## src/rtl/no_1s_gen.sv

```systemverilog
// Pattern generator: builds a WIDTH-bit word holding exactly i_count ones, placed on the
// lowest set bits of i_mask. It scans one bit position per clock and emits serial and parallel output.
module no_1s_gen #(
  parameter int unsigned WIDTH = 16,
  parameter int unsigned CW    = 5
) (
  input  logic             clk,
  input  logic             reset,
  input  logic             start,
  input  logic [CW-1:0]    i_count,
  input  logic [WIDTH-1:0] i_mask,
  output logic [WIDTH-1:0] o_a,
  output logic             o_bit,
  output logic             o_bit_valid,
  output logic [CW-1:0]    o_placed,
  output logic             busy,
  output logic             finish,
  output logic             error
);

  localparam int unsigned IW = (WIDTH > 1) ? $clog2(WIDTH) : 1;

  typedef enum logic [0:0] {StIdle, StScan} state_e;

  state_e           state_q, state_d;
  logic [IW-1:0]    idx_q, idx_d;
  logic [CW-1:0]    count_q, count_d;
  logic [WIDTH-1:0] mask_q, mask_d;
  logic [WIDTH-1:0] a_q, a_d;
  logic             bit_q, bit_d;
  logic             bit_valid_q, bit_valid_d;
  logic [CW-1:0]    placed_q, placed_d;
  logic             busy_q, busy_d;
  logic             finish_q, finish_d;
  logic             error_q, error_d;
  logic             scan_bit;

  always_comb begin
    state_d     = state_q;
    idx_d       = idx_q;
    count_d     = count_q;
    mask_d      = mask_q;
    a_d         = a_q;
    bit_d       = 1'b0;
    bit_valid_d = 1'b0;
    placed_d    = placed_q;
    busy_d      = busy_q;
    finish_d    = 1'b0;
    error_d     = error_q;
    scan_bit    = 1'b0;

    unique case (state_q)
      StIdle: begin
        if (start) begin
          count_d  = i_count;
          mask_d   = i_mask;
          a_d      = '0;
          placed_d = '0;
          idx_d    = '0;
          if (i_count > CW'(WIDTH)) begin
            // Impossible request: report immediately without scanning.
            error_d  = 1'b1;
            finish_d = 1'b1;
            busy_d   = 1'b0;
          end else begin
            error_d = 1'b0;
            busy_d  = 1'b1;
            state_d = StScan;
          end
        end
      end
      StScan: begin
        scan_bit       = mask_q[idx_q] & (placed_q < count_q);
        a_d[idx_q]     = scan_bit;
        bit_d          = scan_bit;
        bit_valid_d    = 1'b1;
        placed_d       = placed_q + CW'(scan_bit);
        idx_d          = idx_q + 1'b1;
        if (idx_q == IW'(WIDTH - 1)) begin
          finish_d = 1'b1;
          busy_d   = 1'b0;
          state_d  = StIdle;
          // Mask ran out of set bits before the target was reached.
          error_d  = (placed_d < count_q);
        end
      end
      default: state_d = StIdle;
    endcase
  end

  always_ff @(posedge clk or negedge reset) begin
    if (!reset) begin
      state_q     <= StIdle;
      idx_q       <= '0;
      count_q     <= '0;
      mask_q      <= '0;
      a_q         <= '0;
      bit_q       <= 1'b0;
      bit_valid_q <= 1'b0;
      placed_q    <= '0;
      busy_q      <= 1'b0;
      finish_q    <= 1'b0;
      error_q     <= 1'b0;
    end else begin
      state_q     <= state_d;
      idx_q       <= idx_d;
      count_q     <= count_d;
      mask_q      <= mask_d;
      a_q         <= a_d;
      bit_q       <= bit_d;
      bit_valid_q <= bit_valid_d;
      placed_q    <= placed_d;
      busy_q      <= busy_d;
      finish_q    <= finish_d;
      error_q     <= error_d;
    end
  end

  assign o_a         = a_q;
  assign o_bit       = bit_q;
  assign o_bit_valid = bit_valid_q;
  assign o_placed    = placed_q;
  assign busy        = busy_q;
  assign finish      = finish_q;
  assign error       = error_q;

endmodule

```

## config.mk

```make
export PLATFORM = asap7
export DESIGN_NAME = no_1s_gen
export DESIGN_NICKNAME = d
export VERILOG_FILES = /design/src/rtl/no_1s_gen.sv
export SDC_FILE = /design/constraint.sdc
export NUM_CORES = 1
export LEC_CHECK = 0
export BUFFER_PORTS_ARGS = -buffer_cell BUFx2_ASAP7_75t_R
export CAP_MARGIN = 10
export CORE_ASPECT_RATIO = 0.9
export CORE_UTILIZATION = 30
export CORNER = TC
export CTS_BUF_LIST = BUFx4_ASAP7_75t_R BUFx8_ASAP7_75t_R
export DETAILED_ROUTE_END_ITERATION = 8
export PLACE_DENSITY = 0.54
export SETUP_SLACK_MARGIN = 5.0
export SYNTH_ARGS = -nofsm -noshare
export SYNTH_HDL_FRONTEND = slang
export SYNTH_SLANG_ARGS = --single-unit
```

## constraint.sdc

```tcl
# times in ps, capacitances in fF
create_clock -name clk -period 470 [get_ports clk]
set_input_delay 23.5 -clock clk [delete_from_list [all_inputs] [get_ports clk]]
set_output_delay 23.5 -clock clk [all_outputs]
set_load 2 [all_outputs]
```

==> flow_summary.json, run 1 <==
{
  "cts_tree": "built",
  "hold_viol_final": 0,
  "drt_iter0_drc": 61,
  "grt_pass1_vias": 2831,
  "grt_pass1_wl_um": 1390,
  "vdd_ir_drop_max_mv": 2.38,
  "seq_area_frac_synth_pct": 47.2,
  "cts-root-buf": "BUFx4",
  "cellLeakagePower_nw": 34.6,
  "ys_types": 34,
  "setup_viol": 0,
  "critPathRequiredTime_ps": 514,
  "cts.sinks": 52,
  "cap_violations": 0,
  "fmax_mhz": 2390,
  "slew_viol_final": 0,
  "synth_area_per_cell_um2": 0.139,
  "vias_per_cell": 6.09,
  "r2r-start": "idx_q[1]",
  "ioPinCount": 50,
  "dieArea_um2": 190,
  "r2r_slack_ps": 51,
  "wl_um": 846,
  "portBuffers": 49,
  "globalRoute.totalOverflow": 0,
  "setup_tns_ps": 0,
  "cts_htree_levels": 2,
  "die_h_um": 13.2,
  "min_path_type": "primary input to async pin",
  "design.core.area_um2": 137,
  "worst-r2r-cell-count": 9,
  "antenna_cells": 0,
  "area_growth_pct": 24.3,
  "rsz0062_at_grt": "false",
  "fin_hold_ws_ps": 6.32,
  "drcViolationCount": 0,
  "cts_buffers": 5,
  "min_period_ps": 419,
  "syn_area_um2": 41.7,
  "layout.nets": 452,
  "crit_path_start": "idx_q[1]",
  "ys_ff_latch": 52,
  "clock_latency_ps": 61,
  "synthCells": 300,
  "powerDensity_mw_per_mm2": 14100,
  "slew_headroom_pct": 25.4,
  "clk_pin_slew_ps": 32,
  "clockBufferDepth": 2,
  "post_cts_resized": 0,
  "end_kind": "flip-flop",
  "die_x_um": 14.4,
  "cts_hold_buf": 32,
  "crit_arrival_ps": 463,
  "cp_max_fo": 17,
  "worstMarginPinSlew_ps": 239,
  "use_m4_pct": 1.43,
  "postCtsSetupBuffers": 0,
  "finalPower_mw": 0.731,
  "rows": 41,
  "initial_core_util_pct": 30.5,
  "grt_use_total_pct": 5.57,
  "hpwlAfterDp_um": 617,
  "r2r-end": "error",
  "yosysWarnings": 1,
  "drive_gt1_share_pct": 36.8,
  "gr-usage-m3_pct": 10.3,
  "gr-max-usage-layer": "M2",
  "crit_end": "error",
  "min_period_over_period_pct": 89.1,
  "critPathKind": "flip-flop to flip-flop",
  "place_congestion": 0.523,
  "run_status": "finished, final reports clean",
  "grt_max_degree": 53,
  "drt-pass1-iter-count": 4,
  "start_kind": "flip-flop",
  "ant_nets": 0,
  "post_drt_wl_per_cell_um": 1.66,
  "num_vias": 3112,
  "skew_ps": 4.81,
  "grt_util_m2_pct": 13.6
}
per-layer routing:
| layer | wire [um] | up-vias |
|---|---|---|
| M6 | 0 | 0 |
| M7 | 0 | - |
| M1 | - | 1213 |
| M5 | 35 | 0 |
| M2 | 371 | 1739 |
| M3 | 392 | 126 |
| M4 | 46 | 34 |
cell usage after synthesis:
| cell | instances | area (um^2) |
|---|---|---|
| INVx2 | 4 | 0.233 |
| OAI21x1 | 6 | 0.700 |
| XNOR2x1 | 1 | 0.175 |
| AO21x1 | 29 | 2.54 |
| XNOR2x2 | 1 | 0.160 |
| AND4x1 | 1 | 0.102 |
| NOR2x1 | 6 | 0.525 |
| AO221x2 | 1 | 0.160 |
| OR5x2 | 1 | 0.131 |
| DFFASRHQNx1 | 52 | 19.7 |
| OA21x2 | 20 | 2.04 |
| OA211x2 | 12 | 1.40 |
| NAND2x2 | 1 | 0.146 |
| OAI22x1 | 3 | 0.437 |
| TIEHIx1 | 1 | 0.0437 |
| INVx4 | 1 | 0.0875 |
| AND2x4 | 1 | 0.146 |
| INVx1 | 44 | 1.92 |
| BUFx12f | 1 | 0.262 |
| BUFx6f | 3 | 0.437 |
| AND2x2 | 12 | 1.05 |
| AOI21x1 | 4 | 0.467 |
| AND3x1 | 21 | 1.84 |
| OA33x2 | 2 | 0.292 |
| MAJx2 | 2 | 0.262 |
| OR4x1 | 3 | 0.306 |
| BUFx2 | 10 | 0.729 |
| NAND2x1 | 31 | 2.71 |
| OA22x2 | 1 | 0.146 |
| OR3x1 | 11 | 0.962 |
| BUFx3 | 1 | 0.0875 |
| AO222x2 | 2 | 0.350 |
| AO32x1 | 7 | 0.816 |
| OR2x2 | 4 | 0.350 |
logic make-up (layout without fill, tap and decap cells):
| logic type | Yosys count | after routing | share of synthesized area, % |
|---|---|---|---|
| and+or+nand+nor | 92 | 92 | 19.8 |
| AOI/OAI and AO/OA | 87 | 87 | 22.4 |
| buffers and inverters | 64 | 142 | 9.01 |
| DFF | 52 | 52 | 47.2 |
| adders and majority gates | 2 | 2 | 0.629 |
| xor gates and xnor gates | 2 | 2 | 0.804 |
| other | 1 | 52 | 0.105 |
cell type report:
cell class                 instances  area (um^2)
multi-input combinational        183         18.2
sequential                        52         19.7
clock buffer                       5        0.510
tie                               52         2.27
inverter                          49         2.25
tap                               82         2.39
clock inverter                     3        0.277
fill                             709         85.0
timing repair buffer              85         6.25
flip-flops by register name, indices dropped and copies added (netlist names):
name	cells
busy	1
count_q	5
error	1
finish	1
idx_q	4
mask_q	16
o_a	16
o_bit	1
o_bit_valid	1
o_placed	5
state_q	1
cell usage in the layout, fill, tap and decap left out, types with 2 or more instances in the layout:
| master | instances |
|---|---|
| BUFx2 | 81 |
| DFFASRHQNx1 | 52 |
| TIEHIx1 | 52 |
| INVx1 | 44 |
| NAND2x1 | 31 |
| AO21x1 | 29 |
| AND3x1 | 21 |
| OA21x2 | 20 |
| OA211x2 | 12 |
| AND2x2 | 12 |
| OR3x1 | 11 |
| AO32x1 | 7 |
| NOR2x1 | 6 |
| OAI21x1 | 6 |
| BUFx4 | 5 |
| INVx2 | 4 |
| AOI21x1 | 4 |
| OR2x2 | 4 |
| BUFx3 | 4 |
| INVx4 | 3 |
| OAI22x1 | 3 |
| OR4x1 | 3 |
| OA33x2 | 2 |
| AO222x2 | 2 |
| MAJx2 | 2 |
how the worst min path moves through the flow:
| stage | end | cells past startpoint | slack [ps] |
|---|---|---|---|
| final | finish | 1 | 6 |
| after global routing | mask_q[6] | 4 | 6 |
| after CTS | mask_q[6] | 4 | 7 |
| after detailed placement | mask_q[1] | 2 | 51 |
| after global placement | mask_q[1] | 2 | 51 |
| after floorplan | busy | 0 | 2 |
power by group:
| part | switching [mW] | internal (mW) | total, mW | leakage, nW |
|---|---|---|---|---|
| sequential | 0.0531 | 0.206 | 0.259 | 8.88 |
| clock | 0.0459 | 0.0229 | 0.0688 | 0.929 |
| combinational | 0.204 | 0.199 | 0.403 | 24.8 |
per-stage QoR:
stage	cells	util (%)	cell area, um^2	worst slack (ps)
detailed placement	471	35.6	48.8	58.4
global route	511	37.9	51.9	37.0
finish	511	37.9	51.9	51.4
global placement	471	35.6	48.8	63.9
CTS	511	37.9	51.9	52.5
floorplan	351	-	44.0	96.9
critical path, cell delays in order (launching register included):
cell and delay (ps):
DFFASRHQNx1 120, NAND2x1 17, OA211x2 40, OA33x2 45, AND2x4 27, AND2x2 40
OA22x2 35, AO222x2 42, AOI21x1 11, AO221x2 22
(Power assumes the default switching activity.)
==> run 2: changes to the inputs <==
--- a/config.mk
+++ b/config.mk
@@ -5,9 +5,11 @@
 export SDC_FILE = /design/constraint.sdc
 export NUM_CORES = 1
 export LEC_CHECK = 0
+export ABC_AREA = 1
 export BUFFER_PORTS_ARGS = -buffer_cell BUFx2_ASAP7_75t_R
 export CAP_MARGIN = 10
 export CORE_ASPECT_RATIO = 0.9
+export CORE_MARGIN = 2
 export CORE_UTILIZATION = 30
 export CORNER = TC
 export CTS_BUF_LIST = BUFx4_ASAP7_75t_R BUFx8_ASAP7_75t_R
==> run 2 against run 1 <==
  * Synthesized cell count up 15%
  * Sequential share of layout area decreased by 2.5 points
  * Synthesized area grew 10%
  * Highest routed layer unchanged
  * Worst setup slack improved by 7.0 ps
  * Sequential power decreased by 7%
  * Hold slack worse by 3.5 ps
  * Combinational power grew 8.7%
  * Largest cell class is now multi-input gates
  * Final cell count rose by 7.8%
  * Fmax rose by 1.7%
==> flow_summary.json, run 2 <==
{
  "clockBufferDepth": 2,
  "synth_area_per_cell_um2": 0.133,
  "vdd_ir_drop_max_mv": 2.67,
  "post-route-util_pct": 37.7,
  "clk_pin_slew_ps": 28,
  "min_path_type": "primary input to async pin",
  "synth_ff_type": "DFFASRHQNx1",
  "slew_headroom_pct": 25.0,
  "use_m4_pct": 1.57,
  "sw_frac_of_total_pct": 48.7,
  "drt_iter0_drc": 114,
  "seq_area_frac_synth_pct": 42.9,
  "ys_ff_latch": 52,
  "syn_area_um2": 46.0,
  "layout.nets": 491,
  "post_drt_wl_per_cell_um": 1.83,
  "synth.area.top_cells": "DFFASRHQNx1 (43%), NOR2x1 (7.6%), INVx1 (5.9%)",
  "yosysWarnings": 1,
  "dpl.cell_count": 516,
  "min_period_ps": 412,
  "wl_um": 1010,
  "portBuffers": 49,
  "vias_per_cell": 6.11,
  "drive_gt1_share_pct": 24.8,
  "hold_viol_final": 0,
  "ioPinCount": 50,
  "combinationalPowerShare_pct": 59.1,
  "setup_tns_ps": 0,
  "worstMarginPinSlew_ps": 240,
  "fmax_mhz": 2430,
  "powerDensity_mw_per_mm2": 13400,
  "grt_pass1_wl_um": 1600,
  "cts.sinks": 52,
  "finalPower_mw": 0.742,
  "rsz0062_at_grt": "false",
  "drcViolationCount": 0,
  "dieArea_um2": 269,
  "grt_util_m2_pct": 10.9,
  "synthCells": 346,
  "clock_latency_ps": 59,
  "end_kind": "flip-flop",
  "drt-pass1-iter-count": 3,
  "ys_async_sr_fraction_pct": 100,
  "ys_types": 29,
  "synth_most_common_cell": "INVx1",
  "cts_buffers": 5,
  "mostFrequentLayoutCell": "BUFx2",
  "critPathRequiredTime_ps": 513,
  "preCtsSetupSlack_ps": 64.2,
  "gr-max-usage-layer": "M2",
  "grt_max_degree": 53,
  "grt_use_total_pct": 4.63,
  "critPathKind": "flip-flop to flip-flop",
  "crit_arrival_ps": 455,
  "initial_core_util_pct": 31.3,
  "antenna_cells": 0,
  "cts_htree_levels": 2,
  "grt_pass1_vias": 3154,
  "cts_tree": "built",
  "synth_area_leader_cell": "DFFASRHQNx1",
  "hpwlAfterDp_um": 782,
  "run_status": "finished, final reports clean",
  "skew_ps": 4.83,
  "area_growth_pct": 20.6,
  "start_kind": "flip-flop",
  "design.core.area_um2": 147,
  "die_x_um": 17.1,
  "rows": 42,
  "ant_nets": 0,
  "final_cell_mix": "BUFx2 (77), INVx1 (62), DFFASRHQNx1 (52), TIEHIx1 (52), NOR2x1 (40)",
  "die_h_um": 15.7,
  "power_frac_clock_pct": 8.5,
  "num_vias": 3368,
  "gr-usage-m3_pct": 8.98,
  "pwr-share-seq_pct": 32.4,
  "setup_ws_ps": 58.3,
  "fillers": 751,
  "place_congestion": 0.569,
  "cellLeakagePower_nw": 36.1,
  "setup_viol": 0,
  "synth_commonest_cells": "INVx1 (62), DFFASRHQNx1 (52), NOR2x1 (40)",
  "fin_cells": 551,
  "min_period_over_period_pct": 87.6,
  "cap_violations": 0,
  "slew_viol_final": 0,
  "globalRoute.totalOverflow": 0,
  "cp_max_fo": 19,
  "synthDominantCellAreaShare_pct": 42.9,
  "switching_power_mw": 0.361,
  "p_int_mw": 0.381,
  "cts-root-buf": "BUFx4"
}
-- run 2: changes by cell type after synthesis, sizes merged, moves of 11 or more --
cell and delta:
OA21 -12, OA211 -12, AOI21 +18, OAI21 +16, NOR2 +40, AO32 +11, INV +16
-- run 2: worst paths after layout --
path / from / end / slack, ps / cells past startpoint
worst min-delay path: reset / o_bit_valid / 3 / 1
worst max register to register: idx_q[0] / error / 58 / 13
worst max-delay path: idx_q[0] / error / 58 / 13
worst min register to register: o_a[9] / o_a[9] / 66 / 2
max in group asynchronous: reset / mask_q[13] / 412 / 1
min in group clk: i_mask[10] / mask_q[10] / 11 / 4
-- run 2: timing repair --
| action | in CTS | in global routing |
|---|---|---|
| gates resized for setup | 0 | 0 |
| hold endpoints to repair | 21 | 0 |
| hold buffers | 28 | 0 |
| setup buffers | 0 | 0 |
-- run 2: routing by layer --
metal | vias up | routed length, um
M1 | 1308 | -
M2 | 1882 | 438
M3 | 146 | 466
M4 | 32 | 73
M5 | 0 | 28
M6 | 0 | 0
M7 | - | 0
-- run 2: logic make-up (layout without fill, tap and decap cells) --
family	count (synthesis)	in the layout	synth area share, %
flip-flops	52	52	42.9
AND/OR/NAND/NOR	106	106	21.7
other	1	52	0.0951
XOR/XNOR	1	1	0.380
buffers and inverters	83	153	10.5
AO/OA/AOI/OAI	103	103	24.5
-- run 2: worst max-delay path, cell delays in order, from the launching register on --
cell	delay (ps)
DFFASRHQNx1	59
BUFx3	46
INVx8	31
NOR2x1	17
OAI21x1	15
AOI21x1	14
NOR2x1	15
AOI21x1	41
NAND3x1	54
XOR2x1	33
OAI21x1	18
OAI21x1	18
OAI21x1	15
NAND2x2	12
-- run 2: final cells by class --
type,count,area (um^2),area share [%]
sequential,52,19.7,35.5
tie,52,2.27,4.10
multi-input combinational,210,21.4,38.6
clock inverter,1,0.0583,0.105
clock buffer,6,0.612,1.10
timing repair buffer,81,5.96,10.7
tap,84,2.45,4.42
inverter,65,2.99,5.39
-- run 2: power groups by stage --
stage | Sequential, mW | Clock (mW) | Combinational, mW
floorplan | 0.231 | 0 | 0.399
global placement | 0.245 | 0 | 0.435
detailed placement | 0.245 | 0 | 0.438
CTS | 0.241 | 0.0653 | 0.443
global route | 0.244 | 0.0693 | 0.466
finish | 0.240 | 0.0633 | 0.438
-- run 2: stage by stage --
step | cell area (um^2) | hold slack [ps]
3_3_place_gp | 52.8 | 48.6
5_1_grt | 55.5 | 7.95
6_report | 55.5 | 2.82
4_1_cts | 55.5 | 9.53
2_1_floorplan | 48.2 | 2.34
3_5_place_dp | 52.8 | 48.6
==> run 3: changes to the inputs <==
--- a/config.mk
+++ b/config.mk
@@ -6,15 +6,15 @@
 export NUM_CORES = 1
 export LEC_CHECK = 0
 export ABC_AREA = 1
-export BUFFER_PORTS_ARGS = -buffer_cell BUFx2_ASAP7_75t_R
 export CAP_MARGIN = 10
-export CORE_ASPECT_RATIO = 0.9
+export CORE_ASPECT_RATIO = 0.7
 export CORE_MARGIN = 2
 export CORE_UTILIZATION = 30
 export CORNER = TC
 export CTS_BUF_LIST = BUFx4_ASAP7_75t_R BUFx8_ASAP7_75t_R
 export DETAILED_ROUTE_END_ITERATION = 8
-export PLACE_DENSITY = 0.54
+export DONT_BUFFER_PORTS = 1
+export PLACE_DENSITY = 0.51
 export SETUP_SLACK_MARGIN = 5.0
 export SYNTH_ARGS = -nofsm -noshare
 export SYNTH_HDL_FRONTEND = slang
==> run 3 against run 2 <==
  * Fmax increased by 8.1%
  * Register-to-register slack improved by 31 ps
  * Critical path depth unchanged
  * Combinational power increased by 4%
  * Via count decreased by 0.71%
  * Routed wire length increased by 5.4%
  * Critical path type unchanged
  * Largest power group unchanged
  * Highest routed layer unchanged
==> flow_summary.json, run 3 (synthesis results as in run 2) <==
{
  "run_status": "finished, final reports clean",
  "clk_pin_slew_ps": 30,
  "drt-pass1-iter-count": 3,
  "globalRoute.totalOverflow": 0,
  "crit_slowest_cell": "DFFASRHQNx1",
  "dieArea_um2": 270,
  "antenna_cells": 0,
  "path_common_cell": "OAI21x1",
  "fmax_mhz": 2630,
  "ant_nets": 0,
  "dpl.cell_count": 461,
  "hpwlAfterDp_um": 811,
  "cts_htree_levels": 2,
  "drt_iter0_drc": 100,
  "num_vias": 3344,
  "skew_ps": 4.21,
  "cts_buffers": 5,
  "place_congestion": 0.559,
  "worstMarginPinSlew_ps": 246,
  "hold_viol_final": 0,
  "setup_viol": 0,
  "cp_max_fo": 13,
  "drive_gt1_share_pct": 23.7,
  "rsz0062_at_grt": "false",
  "finalPower_mw": 0.764,
  "place_area_um2": 49.3,
  "mostFrequentLayoutCell": "BUFx2",
  "crit_family": "compound AO/OA/AOI/OAI gates",
  "slew_headroom_pct": 23.2,
  "initial_core_util_pct": 31.2,
  "fin_area_um2": 54.7,
  "wl_um": 1060,
  "cts-root-buf": "BUFx4",
  "min_path_type": "primary input to async pin",
  "fillers": 769,
  "rows": 37,
  "layout.nets": 483,
  "min_period_ps": 381,
  "ioPinCount": 50,
  "cellLeakagePower_nw": 35.6,
  "grt_use_total_pct": 4.77,
  "grt_pass1_wl_um": 1640,
  "crit_arrival_ps": 426,
  "post-route-util_pct": 37.2,
  "crit_chain": "BUFx3, INVx8, NOR2x1, OAI21x1, AOI21x1, NOR2x1, AOI21x1, NAND3x1, XOR2x1, OAI21x1, OAI21x1, OAI21x1, NAND2x2",
  "clockBufferDepth": 2,
  "crit_buf_inv": 2,
  "vdd_ir_drop_max_mv": 3.56,
  "clock_latency_ps": 60,
  "portBuffers": 0,
  "final_cell_mix": "BUFx2 (65), INVx1 (62), DFFASRHQNx1 (52), TIEHIx1 (52), NOR2x1 (40)",
  "drcViolationCount": 0,
  "vias_per_cell": 6.26,
  "fin_hold_ws_ps": 3.03,
  "critPathRequiredTime_ps": 515,
  "cap_violations": 0,
  "area_growth_pct": 19.0,
  "critPathKind": "flip-flop to flip-flop",
  "max_stage_delay_ps": 65,
  "regArea_um2": 19.7,
  "design.core.area_um2": 147,
  "post_drt_wl_per_cell_um": 1.99,
  "setup_ws_ps": 89.1,
  "min_period_over_period_pct": 81.1,
  "grt_max_degree": 53,
  "cts_tree": "built",
  "die_h_um": 14.4,
  "cts.sinks": 52,
  "die_x_um": 18.8,
  "setup_tns_ps": 0,
  "end_kind": "flip-flop",
  "slew_viol_final": 0,
  "fin_cells": 534,
  "preCtsSetupSlack_ps": 90.6,
  "post_cts_resized": 0,
  "multiInputGateArea_um2": 21.4,
  "powerDensity_mw_per_mm2": 14000,
  "start_kind": "flip-flop",
  "grt_pass1_vias": 2964
}
==> run 3: cell types whose count changed in the layout (fill, tap and decap cells not counted), sizes merged <==
cell and change:
BUF -8, INV +1
==> run 3: worst paths after layout <==
check	from	to	slack (ps)	cells past startpoint
hold reg to reg	o_placed[4]	o_placed[4]	70	1
setup / recovery	idx_q[0]	error	89	13
max in group asynchronous	reset	mask_q[11]	412	1
min in group clk	i_count[4]	finish	6	4
hold / removal	reset	o_bit	3	1
setup reg to reg	idx_q[0]	error	89	13
==> run 3: routing by layer <==
metal	track usage (%)	wire length, um	vias up
M1	-	-	1294
M2	13.0	498	1844
M3	7.63	423	175
M4	1.86	107	31
M5	1.09	31	0
M6	0	0	0
M7	0	0	-
==> run 3: where the power goes <==
part	total [mW]	switching, mW	internal (mW)
Sequential	0.243	0.0468	0.196
Clock	0.0674	0.0428	0.0246
Combinational	0.454	0.281	0.173
==> run 3: final cells by class <==
| cell class | instances | share of cell area (%) |
|---|---|---|
| clock inverter | 2 | 0.240 |
| timing repair buffer | 73 | 9.94 |
| sequential | 52 | 36.0 |
| inverter | 65 | 5.46 |
| clock buffer | 6 | 1.12 |
| tie | 52 | 4.16 |
| tap | 74 | 3.94 |
| multi-input combinational | 210 | 39.1 |
==> run 3: timing repair <==
item,4_1_cts,5_1_grt
setup buffers,0,0
hold endpoints to repair,81,0
hold buffers,65,0
setup endpoints to repair,0,0
